[src/rtl/ctrl_pkg.sv]
// Shared decode definitions: opcodes, field widths, control bundle layout
// and exception codes used by the decode logic and the decode queue.
package ctrl_pkg;

    localparam int INST_W    = 32;
    localparam int REG_IDX_W = 5;
    localparam int RES_SRC_W = 2;
    localparam int ALU_OP_W  = 4;
    localparam int LSU_OP_W  = 5;
    localparam int ALU_SRC_W = 4;
    localparam int IMM_SRC_W = 3;
    localparam int CSR_OP_W  = 3;
    localparam int EXC_W     = 4;

    localparam logic [6:0] OP_LOAD   = 7'h03;
    localparam logic [6:0] OP_IMM    = 7'h13;
    localparam logic [6:0] OP_AUIPC  = 7'h17;
    localparam logic [6:0] OP_STORE  = 7'h23;
    localparam logic [6:0] OP_REG    = 7'h33;
    localparam logic [6:0] OP_LUI    = 7'h37;
    localparam logic [6:0] OP_BRANCH = 7'h63;
    localparam logic [6:0] OP_JALR   = 7'h67;
    localparam logic [6:0] OP_JAL    = 7'h6F;
    localparam logic [6:0] OP_SYSTEM = 7'h73;

    localparam logic [ALU_OP_W-1:0] ALU_ADD   = 4'd0;
    localparam logic [ALU_OP_W-1:0] ALU_SUB   = 4'd1;
    localparam logic [ALU_OP_W-1:0] ALU_SLL   = 4'd2;
    localparam logic [ALU_OP_W-1:0] ALU_SLT   = 4'd3;
    localparam logic [ALU_OP_W-1:0] ALU_SLTU  = 4'd4;
    localparam logic [ALU_OP_W-1:0] ALU_XOR   = 4'd5;
    localparam logic [ALU_OP_W-1:0] ALU_SRL   = 4'd6;
    localparam logic [ALU_OP_W-1:0] ALU_SRA   = 4'd7;
    localparam logic [ALU_OP_W-1:0] ALU_OR    = 4'd8;
    localparam logic [ALU_OP_W-1:0] ALU_AND   = 4'd9;
    localparam logic [ALU_OP_W-1:0] ALU_PASSB = 4'd10;

    localparam logic [RES_SRC_W-1:0] RES_ALU = 2'd0;
    localparam logic [RES_SRC_W-1:0] RES_MEM = 2'd1;
    localparam logic [RES_SRC_W-1:0] RES_PC4 = 2'd2;
    localparam logic [RES_SRC_W-1:0] RES_CSR = 2'd3;

    localparam logic [ALU_SRC_W-1:0] SRC1_RS1  = 4'd0;
    localparam logic [ALU_SRC_W-1:0] SRC1_PC   = 4'd1;
    localparam logic [ALU_SRC_W-1:0] SRC1_ZERO = 4'd2;
    localparam logic [ALU_SRC_W-1:0] SRC1_UIMM = 4'd3;
    localparam logic [ALU_SRC_W-1:0] SRC2_RS2  = 4'd0;
    localparam logic [ALU_SRC_W-1:0] SRC2_IMM  = 4'd1;
    localparam logic [ALU_SRC_W-1:0] SRC2_FOUR = 4'd2;

    localparam logic [IMM_SRC_W-1:0] IMM_I = 3'd0;
    localparam logic [IMM_SRC_W-1:0] IMM_S = 3'd1;
    localparam logic [IMM_SRC_W-1:0] IMM_B = 3'd2;
    localparam logic [IMM_SRC_W-1:0] IMM_U = 3'd3;
    localparam logic [IMM_SRC_W-1:0] IMM_J = 3'd4;

    typedef enum logic [EXC_W-1:0] {
        EXC_NONE    = 4'd0,
        EXC_ILLEGAL = 4'd2,
        EXC_BREAK   = 4'd3,
        EXC_ECALL   = 4'd11
    } exc_e;

    // 34 bits of control; field order is fixed so entries pack predictably.
    typedef struct packed {
        logic                 is_branch;
        logic                 is_jump;
        logic                 imm_sign;
        logic                 reg_wr_en;
        logic                 pc_add_reg;
        logic [RES_SRC_W-1:0] result_src;
        logic [ALU_OP_W-1:0]  alu_op_sel;
        logic [LSU_OP_W-1:0]  lsu_op;
        logic [ALU_SRC_W-1:0] alu_src1;
        logic [ALU_SRC_W-1:0] alu_src2;
        logic [IMM_SRC_W-1:0] imm_src;
        logic [CSR_OP_W-1:0]  csr_op;
        exc_e                 exc_type;
    } ctrl_bundle_t;

    function automatic logic [ALU_OP_W-1:0] alu_op_from_funct(input logic [2:0] funct3,
                                                              input logic       alt);
        logic [ALU_OP_W-1:0] op;
        case (funct3)
            3'd0:    op = alt ? ALU_SUB : ALU_ADD;
            3'd1:    op = ALU_SLL;
            3'd2:    op = ALU_SLT;
            3'd3:    op = ALU_SLTU;
            3'd4:    op = ALU_XOR;
            3'd5:    op = alt ? ALU_SRA : ALU_SRL;
            3'd6:    op = ALU_OR;
            default: op = ALU_AND;
        endcase
        return op;
    endfunction

endpackage

[src/rtl/ctrl_decode_logic.sv]
// Combinational instruction decoder: 32-bit instruction word to control bundle.
// Any encoding it does not recognise yields EXC_ILLEGAL with all controls cleared.
module ctrl_decode_logic
    import ctrl_pkg::*;
(
    input  logic [INST_W-1:0] inst,
    output ctrl_bundle_t      ctrl
);

    logic [6:0] opcode;
    logic [2:0] funct3;
    logic [6:0] funct7;
    logic       illegal;

    assign opcode = inst[6:0];
    assign funct3 = inst[14:12];
    assign funct7 = inst[31:25];

    always_comb begin
        ctrl    = '0;
        illegal = 1'b0;
        case (opcode)
            OP_LUI: begin
                ctrl.reg_wr_en  = 1'b1;
                ctrl.alu_op_sel = ALU_PASSB;
                ctrl.alu_src1   = SRC1_ZERO;
                ctrl.alu_src2   = SRC2_IMM;
                ctrl.imm_src    = IMM_U;
                ctrl.imm_sign   = inst[31];
            end
            OP_AUIPC: begin
                ctrl.reg_wr_en  = 1'b1;
                ctrl.alu_op_sel = ALU_ADD;
                ctrl.alu_src1   = SRC1_PC;
                ctrl.alu_src2   = SRC2_IMM;
                ctrl.imm_src    = IMM_U;
                ctrl.imm_sign   = inst[31];
            end
            OP_JAL: begin
                ctrl.is_jump    = 1'b1;
                ctrl.reg_wr_en  = 1'b1;
                ctrl.result_src = RES_PC4;
                ctrl.alu_op_sel = ALU_ADD;
                ctrl.alu_src1   = SRC1_PC;
                ctrl.alu_src2   = SRC2_IMM;
                ctrl.imm_src    = IMM_J;
                ctrl.imm_sign   = inst[31];
            end
            OP_JALR: begin
                ctrl.is_jump    = 1'b1;
                ctrl.pc_add_reg = 1'b1;
                ctrl.reg_wr_en  = 1'b1;
                ctrl.result_src = RES_PC4;
                ctrl.alu_op_sel = ALU_ADD;
                ctrl.alu_src1   = SRC1_RS1;
                ctrl.alu_src2   = SRC2_IMM;
                ctrl.imm_src    = IMM_I;
                ctrl.imm_sign   = inst[31];
                illegal         = (funct3 != 3'd0);
            end
            OP_BRANCH: begin
                // Compare on the ALU; the target adder is fed from pc + imm separately.
                ctrl.is_branch  = 1'b1;
                ctrl.alu_op_sel = (funct3[2:1] == 2'b00) ? ALU_SUB :
                                  (funct3[2:1] == 2'b10) ? ALU_SLT : ALU_SLTU;
                ctrl.alu_src1   = SRC1_RS1;
                ctrl.alu_src2   = SRC2_RS2;
                ctrl.imm_src    = IMM_B;
                ctrl.imm_sign   = inst[31];
                illegal         = (funct3[2:1] == 2'b01);
            end
            OP_LOAD: begin
                ctrl.reg_wr_en  = 1'b1;
                ctrl.result_src = RES_MEM;
                ctrl.alu_op_sel = ALU_ADD;
                ctrl.alu_src2   = SRC2_IMM;
                ctrl.imm_src    = IMM_I;
                ctrl.imm_sign   = inst[31];
                ctrl.lsu_op     = {1'b1, 1'b0, funct3};
                illegal         = (funct3 == 3'd3) || (funct3[2:1] == 2'b11);
            end
            OP_STORE: begin
                ctrl.alu_op_sel = ALU_ADD;
                ctrl.alu_src2   = SRC2_IMM;
                ctrl.imm_src    = IMM_S;
                ctrl.imm_sign   = inst[31];
                ctrl.lsu_op     = {1'b1, 1'b1, funct3};
                illegal         = (funct3[2] || funct3 == 3'd3);
            end
            OP_IMM: begin
                ctrl.reg_wr_en  = 1'b1;
                ctrl.alu_op_sel = alu_op_from_funct(funct3, inst[30] && (funct3 == 3'd5));
                ctrl.alu_src2   = SRC2_IMM;
                ctrl.imm_src    = IMM_I;
                ctrl.imm_sign   = inst[31];
                if (funct3 == 3'd1)
                    illegal = (funct7 != 7'h00);
                else if (funct3 == 3'd5)
                    illegal = (funct7 != 7'h00) && (funct7 != 7'h20);
            end
            OP_REG: begin
                ctrl.reg_wr_en  = 1'b1;
                ctrl.alu_op_sel = alu_op_from_funct(funct3, inst[30]);
                illegal         = !((funct7 == 7'h00) ||
                                    (funct7 == 7'h20 && (funct3 == 3'd0 || funct3 == 3'd5)));
            end
            OP_SYSTEM: begin
                if (funct3 == 3'd0) begin
                    if (inst[31:7] == 25'h0)
                        ctrl.exc_type = EXC_ECALL;
                    else if (inst[31:7] == 25'h2000)
                        ctrl.exc_type = EXC_BREAK;
                    else
                        illegal = 1'b1;
                end else if (funct3 == 3'd4) begin
                    illegal = 1'b1;
                end else begin
                    ctrl.reg_wr_en  = 1'b1;
                    ctrl.result_src = RES_CSR;
                    ctrl.csr_op     = funct3;
                    ctrl.alu_src1   = funct3[2] ? SRC1_UIMM : SRC1_RS1;
                    ctrl.imm_src    = IMM_I;
                end
            end
            default: illegal = 1'b1;
        endcase

        if (illegal) begin
            ctrl          = '0;
            ctrl.exc_type = EXC_ILLEGAL;
        end
    end

endmodule

[src/rtl/ctrl_decode_queue.sv]
// Registered decode stage: decodes at enqueue into a DEPTH-entry FIFO drained by issue.
// Optional performance counters are built only when CTRL_DECODE_PERF_EN is defined.
module ctrl_decode_queue
    import ctrl_pkg::*;
#(
    parameter int XLEN  = 32,
    parameter int DEPTH = 2,
    parameter int CNT_W = 32
) (
    input  logic                 clock,
    input  logic                 reset,
    input  logic                 io_flush,
    input  logic                 io_in_valid,
    output logic                 io_in_ready,
    input  logic [INST_W-1:0]    io_in_inst,
    input  logic [XLEN-1:0]      io_in_pc,
    output logic                 io_out_valid,
    input  logic                 io_out_ready,
    output logic [XLEN-1:0]      io_out_pc,
    output logic [REG_IDX_W-1:0] io_out_rd,
    output logic [REG_IDX_W-1:0] io_out_rs1,
    output logic [REG_IDX_W-1:0] io_out_rs2,
    output logic                 io_out_isBranch,
    output logic                 io_out_isJump,
    output logic                 io_out_immSign,
    output logic                 io_out_regWrEn,
    output logic                 io_out_pcAddReg,
    output logic [RES_SRC_W-1:0] io_out_resultSrc,
    output logic [ALU_OP_W-1:0]  io_out_aluOpSel,
    output logic [LSU_OP_W-1:0]  io_out_lsuOp,
    output logic [ALU_SRC_W-1:0] io_out_aluSrc1,
    output logic [ALU_SRC_W-1:0] io_out_aluSrc2,
    output logic [IMM_SRC_W-1:0] io_out_immSrc,
    output logic [CSR_OP_W-1:0]  io_out_csrOp,
    output logic [EXC_W-1:0]     io_out_excType,
    output logic [CNT_W-1:0]     io_perf_decoded,
    output logic [CNT_W-1:0]     io_perf_stall
);

    localparam int             PTR_W    = $clog2(DEPTH);
    localparam logic [PTR_W:0] FULL_CNT = (PTR_W + 1)'(DEPTH);

    typedef struct packed {
        ctrl_bundle_t         ctrl;
        logic [REG_IDX_W-1:0] rd;
        logic [REG_IDX_W-1:0] rs1;
        logic [REG_IDX_W-1:0] rs2;
        logic [XLEN-1:0]      pc;
    } entry_t;

    entry_t           mem [DEPTH];
    entry_t           wr_entry;
    entry_t           head;
    ctrl_bundle_t     dec_ctrl;
    logic [PTR_W-1:0] rptr_reg, rptr_next;
    logic [PTR_W-1:0] wptr_reg, wptr_next;
    logic [PTR_W:0]   count_reg, count_next;
    logic             enq;
    logic             deq;

    ctrl_decode_logic u_decode (
        .inst (io_in_inst),
        .ctrl (dec_ctrl)
    );

    assign wr_entry = '{ctrl: dec_ctrl,
                        rd:   io_in_inst[11:7],
                        rs1:  io_in_inst[19:15],
                        rs2:  io_in_inst[24:20],
                        pc:   io_in_pc};

    // Ready comes from registered occupancy only, so a full queue never passes through.
    assign io_in_ready  = (count_reg != FULL_CNT);
    assign io_out_valid = (count_reg != '0);
    assign enq          = io_in_valid && io_in_ready;
    assign deq          = io_out_valid && io_out_ready;

    always_comb begin
        rptr_next  = rptr_reg;
        wptr_next  = wptr_reg;
        count_next = count_reg;
        if (io_flush) begin
            rptr_next  = '0;
            wptr_next  = '0;
            count_next = '0;
        end else begin
            if (enq)
                wptr_next = wptr_reg + PTR_W'(1);
            if (deq)
                rptr_next = rptr_reg + PTR_W'(1);
            if (enq && !deq)
                count_next = count_reg + (PTR_W + 1)'(1);
            else if (!enq && deq)
                count_next = count_reg - (PTR_W + 1)'(1);
        end
    end

    always_ff @(posedge clock or negedge reset) begin
        if (!reset) begin
            rptr_reg  <= '0;
            wptr_reg  <= '0;
            count_reg <= '0;
        end else begin
            rptr_reg  <= rptr_next;
            wptr_reg  <= wptr_next;
            count_reg <= count_next;
        end
    end

    always_ff @(posedge clock) begin
        if (enq && !io_flush)
            mem[wptr_reg] <= wr_entry;
    end

    assign head             = mem[rptr_reg];
    assign io_out_pc        = head.pc;
    assign io_out_rd        = head.rd;
    assign io_out_rs1       = head.rs1;
    assign io_out_rs2       = head.rs2;
    assign io_out_isBranch  = head.ctrl.is_branch;
    assign io_out_isJump    = head.ctrl.is_jump;
    assign io_out_immSign   = head.ctrl.imm_sign;
    assign io_out_regWrEn   = head.ctrl.reg_wr_en;
    assign io_out_pcAddReg  = head.ctrl.pc_add_reg;
    assign io_out_resultSrc = head.ctrl.result_src;
    assign io_out_aluOpSel  = head.ctrl.alu_op_sel;
    assign io_out_lsuOp     = head.ctrl.lsu_op;
    assign io_out_aluSrc1   = head.ctrl.alu_src1;
    assign io_out_aluSrc2   = head.ctrl.alu_src2;
    assign io_out_immSrc    = head.ctrl.imm_src;
    assign io_out_csrOp     = head.ctrl.csr_op;
    assign io_out_excType   = head.ctrl.exc_type;

`ifdef CTRL_DECODE_PERF_EN
    logic [CNT_W-1:0] perf_decoded_reg;
    logic [CNT_W-1:0] perf_stall_reg;

    // Counters survive flush; a handshake during flush still counts as decoded.
    always_ff @(posedge clock or negedge reset) begin
        if (!reset) begin
            perf_decoded_reg <= '0;
            perf_stall_reg   <= '0;
        end else begin
            if (enq)
                perf_decoded_reg <= perf_decoded_reg + CNT_W'(1);
            if (io_in_valid && !io_in_ready)
                perf_stall_reg <= perf_stall_reg + CNT_W'(1);
        end
    end

    assign io_perf_decoded = perf_decoded_reg;
    assign io_perf_stall   = perf_stall_reg;
`else
    assign io_perf_decoded = '0;
    assign io_perf_stall   = '0;
`endif

endmodule

[config.mk]
export PLATFORM = asap7
export DESIGN_NAME = ctrl_decode_queue
export DESIGN_NICKNAME = d
export VERILOG_FILES = /design/src/rtl/ctrl_pkg.sv /design/src/rtl/ctrl_decode_logic.sv /design/src/rtl/ctrl_decode_queue.sv
export SDC_FILE = /design/constraint.sdc
export NUM_CORES = 1
export LEC_CHECK = 0
export ABC_AREA = 0
export BUFFER_PORTS_ARGS = -buffer_cell BUFx2_ASAP7_75t_R
export CORE_AREA = 1.5 1.5 21.6 17.8
export CORNER = TC
export DETAILED_ROUTE_END_ITERATION = 6
export DIE_AREA = 0 0 23.1 19.3
export PLACE_DENSITY_LB_ADDON = 0.1
export REMOVE_ABC_BUFFERS = 1
export SYNTH_ARGS = -nofsm -noshare
export SYNTH_HDL_FRONTEND = slang
export SYNTH_SLANG_ARGS = --single-unit
[constraint.sdc]
# times in ps, capacitances in fF
create_clock -name clock -period 430 [get_ports clock]
set_clock_uncertainty 15 [all_clocks]
set_input_delay 86 -clock clock [delete_from_list [all_inputs] [get_ports clock]]
set_output_delay 86 -clock clock [all_outputs]
set_load 2 [all_outputs]
Yosys cells after proc, flatten, opt, wreduce, memory -nomap -nowiden
Memory sizes are Yosys's and may differ from the RTL's.
Cells that the tools add are included.
W data, S select, Z words.
{"block": "totals", "ff_bits": 4, "latchBits": 0, "ramBits": 162, "mem_bits_ro": 0, "in_bits": 69, "elab_cells": 113, "mem_count": 1}
{"block": "classes", "add_sub_neg": 4, "mul": 0, "n_div": 0, "order_cmp": 0, "n_eq_ne": 23, "shifts": 0, "muxes": 49, "bitwise_logic": 0, "n_reduce_logical": 33}
{"name": "mem", "depth": 2, "width": 81, "read_ports": 1, "rd_clocked_by_memory_dff": 0, "write_ports": 1, "line": "ctrl_decode_queue.sv:51", "text": "entry_t mem [DEPTH];"}
{"op": "$pmux W4 S7", "n": 2}
{"op": "$mux W34", "n": 1}
{"op": "$eq A7 B6 Y1 const B", "n": 4}
{"op": "$eq A7 B7 Y1 const B", "n": 4}
{"op": "$eq A25 B14 Y1 const B", "n": 1}
{"op": "$logic_not A25 Y1", "n": 1}
{"op": "$mux W1", "n": 23}
{"op": "$mux W4", "n": 5}
{"op": "$pmux W4 S4", "n": 1}
{"op": "$pmux W3 S5", "n": 1}
{"op": "$eq A7 B5 Y1 const B", "n": 2}
{"op": "$mux W2", "n": 7}
{"op": "$reduce_or A7 Y1", "n": 2}
{"op": "$pmux W4 S3", "n": 1}
{"op": "$pmux W5 S2", "n": 1}
{"op": "$eq A3 B3 Y1 const B", "n": 3}
{"op": "$logic_and A1 B1 Y1", "n": 8}
{"op": "$pmux W1 S8", "n": 1}
{"op": "$reduce_or A8 Y1", "n": 1}
{"op": "$eq A7 B2 Y1 const B", "n": 1}
{"op": "$logic_not A7 Y1", "n": 1}
{"op": "$mux W7", "n": 1}
{"op": "$ne A7 B6 Y1 const B", "n": 1}
{"op": "$reduce_bool A7 Y1", "n": 1}
{"op": "other kinds (20)", "n": 35}

Logic depth before layout (Yosys ltp)
{"block": "depth", "ltp_word": 7, "depth_mapped": 8, "depth_no_buf": 6}

Cells and area by module
From an unflattened synthesis, not the netlist that was laid out.
{"block": "unflattened", "hier_cells": 1004, "hier_area_um2": 123.740}
{"mod": "ctrl_decode_queue", "instances": 1, "cells_each": 896, "area_each_um2": 113.432}
{"mod": "ctrl_decode_logic", "instances": 1, "cells_each": 108, "area_each_um2": 10.308}

Worst setup path before layout
Ideal clock, no wire load.
{"block": "synth_path", "path_kind": "input -> register", "startpoint": "input io_in_inst[10]", "endpoint": "memory mem[1][50] in the netlist's numbering", "setup_ps": 20.7, "arrival_time_ps": 314.7, "setup_slack_ps": 79.6, "cell_stages": 6, "path_buffers": 0, "path_cell_list": "OR4x1 > OR5x1 > OR4x1 > OR5x1 > OR3x1 > AOI21x1"}
{"block": "synth_via", "elab_chain_cells": 6, "elab_cells_between_ends": 10, "cone_classes": "1 x eq/ne; 8 x mux; 1 x reduce/logical"}
{"item": "start, declared", "line": "ctrl_decode_queue.sv:15", "text": "input logic [INST_W-1:0] io_in_inst,"}
{"item": "$eq A25 B14 Y1", "line": "ctrl_decode_logic.sv:111", "text": "else if (inst[31:7] == 25'h2000)"}
{"item": "$mux W1", "line": "ctrl_decode_logic.sv:111"}
{"item": "$mux W1", "line": "ctrl_decode_logic.sv:109", "text": "if (inst[31:7] == 25'h0)"}
{"item": "$mux W1", "line": "ctrl_decode_logic.sv:108", "text": "if (funct3 == 3'd0) begin"}
{"item": "$pmux W1 S8", "line": "ctrl_decode_logic.sv:22", "text": "case (opcode)"}
{"item": "$mux W34 (*)", "line": "ctrl_decode_logic.sv:128", "text": "if (illegal) begin"}
{"item": "end, declared", "line": "ctrl_decode_queue.sv:51"}
Every way passes the cells marked *; elsewhere a longest branch is shown, timed or not.

Worst setup path after layout
{"block": "layout_path", "startpoint": "register rptr_reg", "endpoint": "output io_out_pc[14]"}
{"block": "layout_via", "elab_chain_cells": 1}
{"item": "start, declared", "line": "ctrl_decode_queue.sv:55", "text": "logic [PTR_W-1:0] rptr_reg, rptr_next;"}
{"item": "start signal, assigned", "line": "ctrl_decode_queue.sv:104", "text": "rptr_reg <= rptr_next;"}
{"item": "$mem_v2 Z2 W81"}
{"item": "end, declared", "line": "ctrl_decode_queue.sv:19", "text": "output logic [XLEN-1:0] io_out_pc,"}
No other way between the ends.

==> metrics.csv <==
metric,value,unit
core.rowCount,59,
floorplan.core_area,320.0,um^2
grt_first_pass_wirelength,3.834,mm
synth-simple-area-share,22.77,%
critical_path_required,329,ps
vias_per_inst,6.494,
detail_route.wirelength,2.547,mm
rsz_0062_raised_after_global_routing,false,
cts.path.max_buffers,2,
ports_placed_on_the_boundary,216,
stdcell_area,126.7,um^2
htree_num_levels,4,
root_buffer,BUFx4,
clk-insertion-delay-late,85,ps
grt_pass1_vias,7174,
routed-via-count,7643,
global_route_usage_over_all_layers,6.787,%
final_setup_violations,0,
dpl_worst_slack,38.27,ps
power.combinational.fraction,25.1,%
holdCritPathClass,in2reg,
drv.max_cap_violation_count,0,
switching_power,0.3685,mW
dpl_cell_area,121.0,um^2
critPathCaptureType,output port,
die_width,23.10,um
ys_ff_latch,154,
ys_dominant_reg_cell,DFFHQNx1,
antenna_left,0,
cts_tree,built,
largest_register_ff_count,150,
synth.distinct_cells,36,
finalHoldViolations,0,
worst_r2r_startpoint,count_reg[1],
final_global_route_overflow_total,0,
route.detailed.wl_per_inst,2.164,um
power_report.internal_total,0.9319,mW
largest_net_degree_at_the_start_of_global_routing,81,
syn-cell-area,111.0,um^2
slew_violations,0,
p_leak,111.8,nW
area_delta_synth_final,14.19,%
drt_iter0_drc,99,
critical_path.reg2reg.endpoint,mem[0][66],
synthXorXnorAreaFrac,0.1445,%
combinational_family_with_the_most_area_after_synthesis,compound AO/OA/AOI/OAI gates,
clockPowerShare,30.6,%
final_period_minus_worst_setup_slack,418.3,ps
clk_sinks,154,
min_period_over_period,97.28,%
worst_setup_path_start_kind,flop,
synth-compound-area-share,23.65,%
drive_gt1_share,36.64,%
synth_area_per_cell,0.1205,um^2
synth_fa_ha_area_share,0,%
timing.critical_path.from,rptr_reg,
seq_area_frac_synth,40.78,%
reg2reg_slack,97,ps
switching_share,28.33,%
worst_ir_drop_vdd,2.386,mV
achievable-frequency,2391,MHz
post-dp-hpwl,1.840,mm
utilization,39.60,%
port-buffer-count,145,
detail_route.drc_violations,0,
yosysWarningCount,1,
async_reset_ff_share,2.597,%
timing.reg2reg.worst_path_depth,6,
synthesized_instance_count,921,
cellPowerDensity,10260,mW/mm^2
data_arrival_time_of_the_critical_path,317,ps
floorplan.initialDensity,34.68,%
die_ar,445.8,um^2
worstSetupPathType,reg2out,
worst_pin_slew,161.0,ps
die_height,19.30,um
share_seq_of_total_power,44.3,%
layout.nets,1116,
maxSlewHeadroom,49.67,%
final.setup.worst_slack,11.68,ps
path_max_fanout,80,
clk_pin_slew_worst_paths,16,ps
numCtsBuffers,17,
gp_congestion,0.5223,
drt_first_pass_iters,3,
run_status,completed,
capture_point_of_the_critical_path,io_out_pc[14],
diodes,0,
how the worst min path moves through the flow:
| stage | cells past startpoint | slack, ps | start | to |
|---|---|---|---|---|
| final | 2 | 8 | io_in_pc[24] | mem[0][24] |
| after global routing | 2 | 0.2 | io_in_pc[14] | mem[0][14] |
| after CTS | 2 | 3 | io_in_pc[16] | mem[0][16] |
| after detailed placement | 1 | 38 | mem[1][55] | mem[1][55] |
| after global placement | 1 | 38 | mem[1][48] | mem[1][48] |
| after floorplan | 1 | 36 | mem[1][48] | mem[1][48] |
Yosys cell counts (all sizes together), types with 6 or more instances:
master / n / area [um^2]
DFFHQN: 150 / 43.74
AND3: 11 / 0.9623
BUF: 130 / 9.535
OA21: 83 / 8.471
AND5: 15 / 2.100
OR3: 6 / 0.5395
AO32: 8 / 0.9331
AOI21: 9 / 1.050
OR4: 6 / 0.6124
NAND2: 85 / 7.436
AND2: 69 / 6.036
OA211: 6 / 0.6998
AO22: 11 / 1.589
OR2: 7 / 0.6124
AND4: 6 / 0.6124
NOR2: 65 / 5.686
INV: 101 / 4.418
AOI22: 6 / 0.8748
AO21: 127 / 11.26
repair_timing:
action                                  in CTS  in global routing
endpoints found under the setup margin       0                 19
hold endpoints to repair                     4                  1
hold buffers                                 2                  1
gates resized for setup                      0                  1
setup buffers                                0                  0
area by class of cell:
cell class                 count  area [um^2]
tie                           74        3.237
clock buffer                  24        4.593
multi-input combinational    534        51.73
sequential                   154        45.26
inverter                     101        4.418
timing repair buffer         165        13.21
clock inverter                 7       0.8311
tap                          118        3.441
fill                        1706        193.3
placed cells by master, fill, tap and decap left out, drive strengths merged, types with 3 or more instances in the layout:
master     instances
TIELO             70
AND4               6
AND5              15
AO21             127
DFFHQN           150
BUF              189
AOI21              9
OR5                3
AO22              11
AND3              11
AO32               8
TIEHI              4
OR2                7
DFFASRHQN          4
AND2              69
AOI22              6
NAND2             85
OR3                6
OA21              83
NOR2              65
OA211              6
INV              107
OR4                6
power groups by stage:
stage | Combinational (mW) | Sequential [mW] | Clock, mW
global route | 0.348 | 0.579 | 0.419
CTS | 0.331 | 0.577 | 0.406
detailed placement | 0.329 | 0.590 | 0
floorplan | 0.246 | 0.597 | 0
global placement | 0.329 | 0.590 | 0
finish | 0.326 | 0.576 | 0.398
worst max-delay path: stages, from the launching register on:
cell         delay [ps]
DFFASRHQNx1          68
BUFx10               46
NAND2x1              30
OA21x2               26
BUFx2                22
through the flow:
step | instances | setup TNS [ps] | hold slack (ps) | power (mW)
finish | 1177 | 0 | 8.105 | 1.301
global route | 1177 | 0 | 0.2440 | 1.346
CTS | 1176 | 0 | 3.261 | 1.313
detailed placement | 1143 | 0 | 37.89 | 0.9192
global placement | 1143 | 0 | 37.91 | 0.9196
floorplan | 863 | -36120 | 35.92 | 0.8430
routing by layer:
layer  wire (um)  GRT usage, %  part of all wire (%)
M6             0             0                     0
M3          1060         11.82                    42
M2          1144         16.11                    45
M7             0             0                     0
M5           158         2.771                   6.2
M4           183         2.794                   7.2
logic make-up after synthesis:
logic type / after synthesis
AOI/OAI and AO/OA: 258
xor gates and xnor gates: 1
buffers and inverters: 231
DFF: 154
other: 2
and+or+nand+nor: 275
Note: power is estimated with default switching activity, not from simulation.
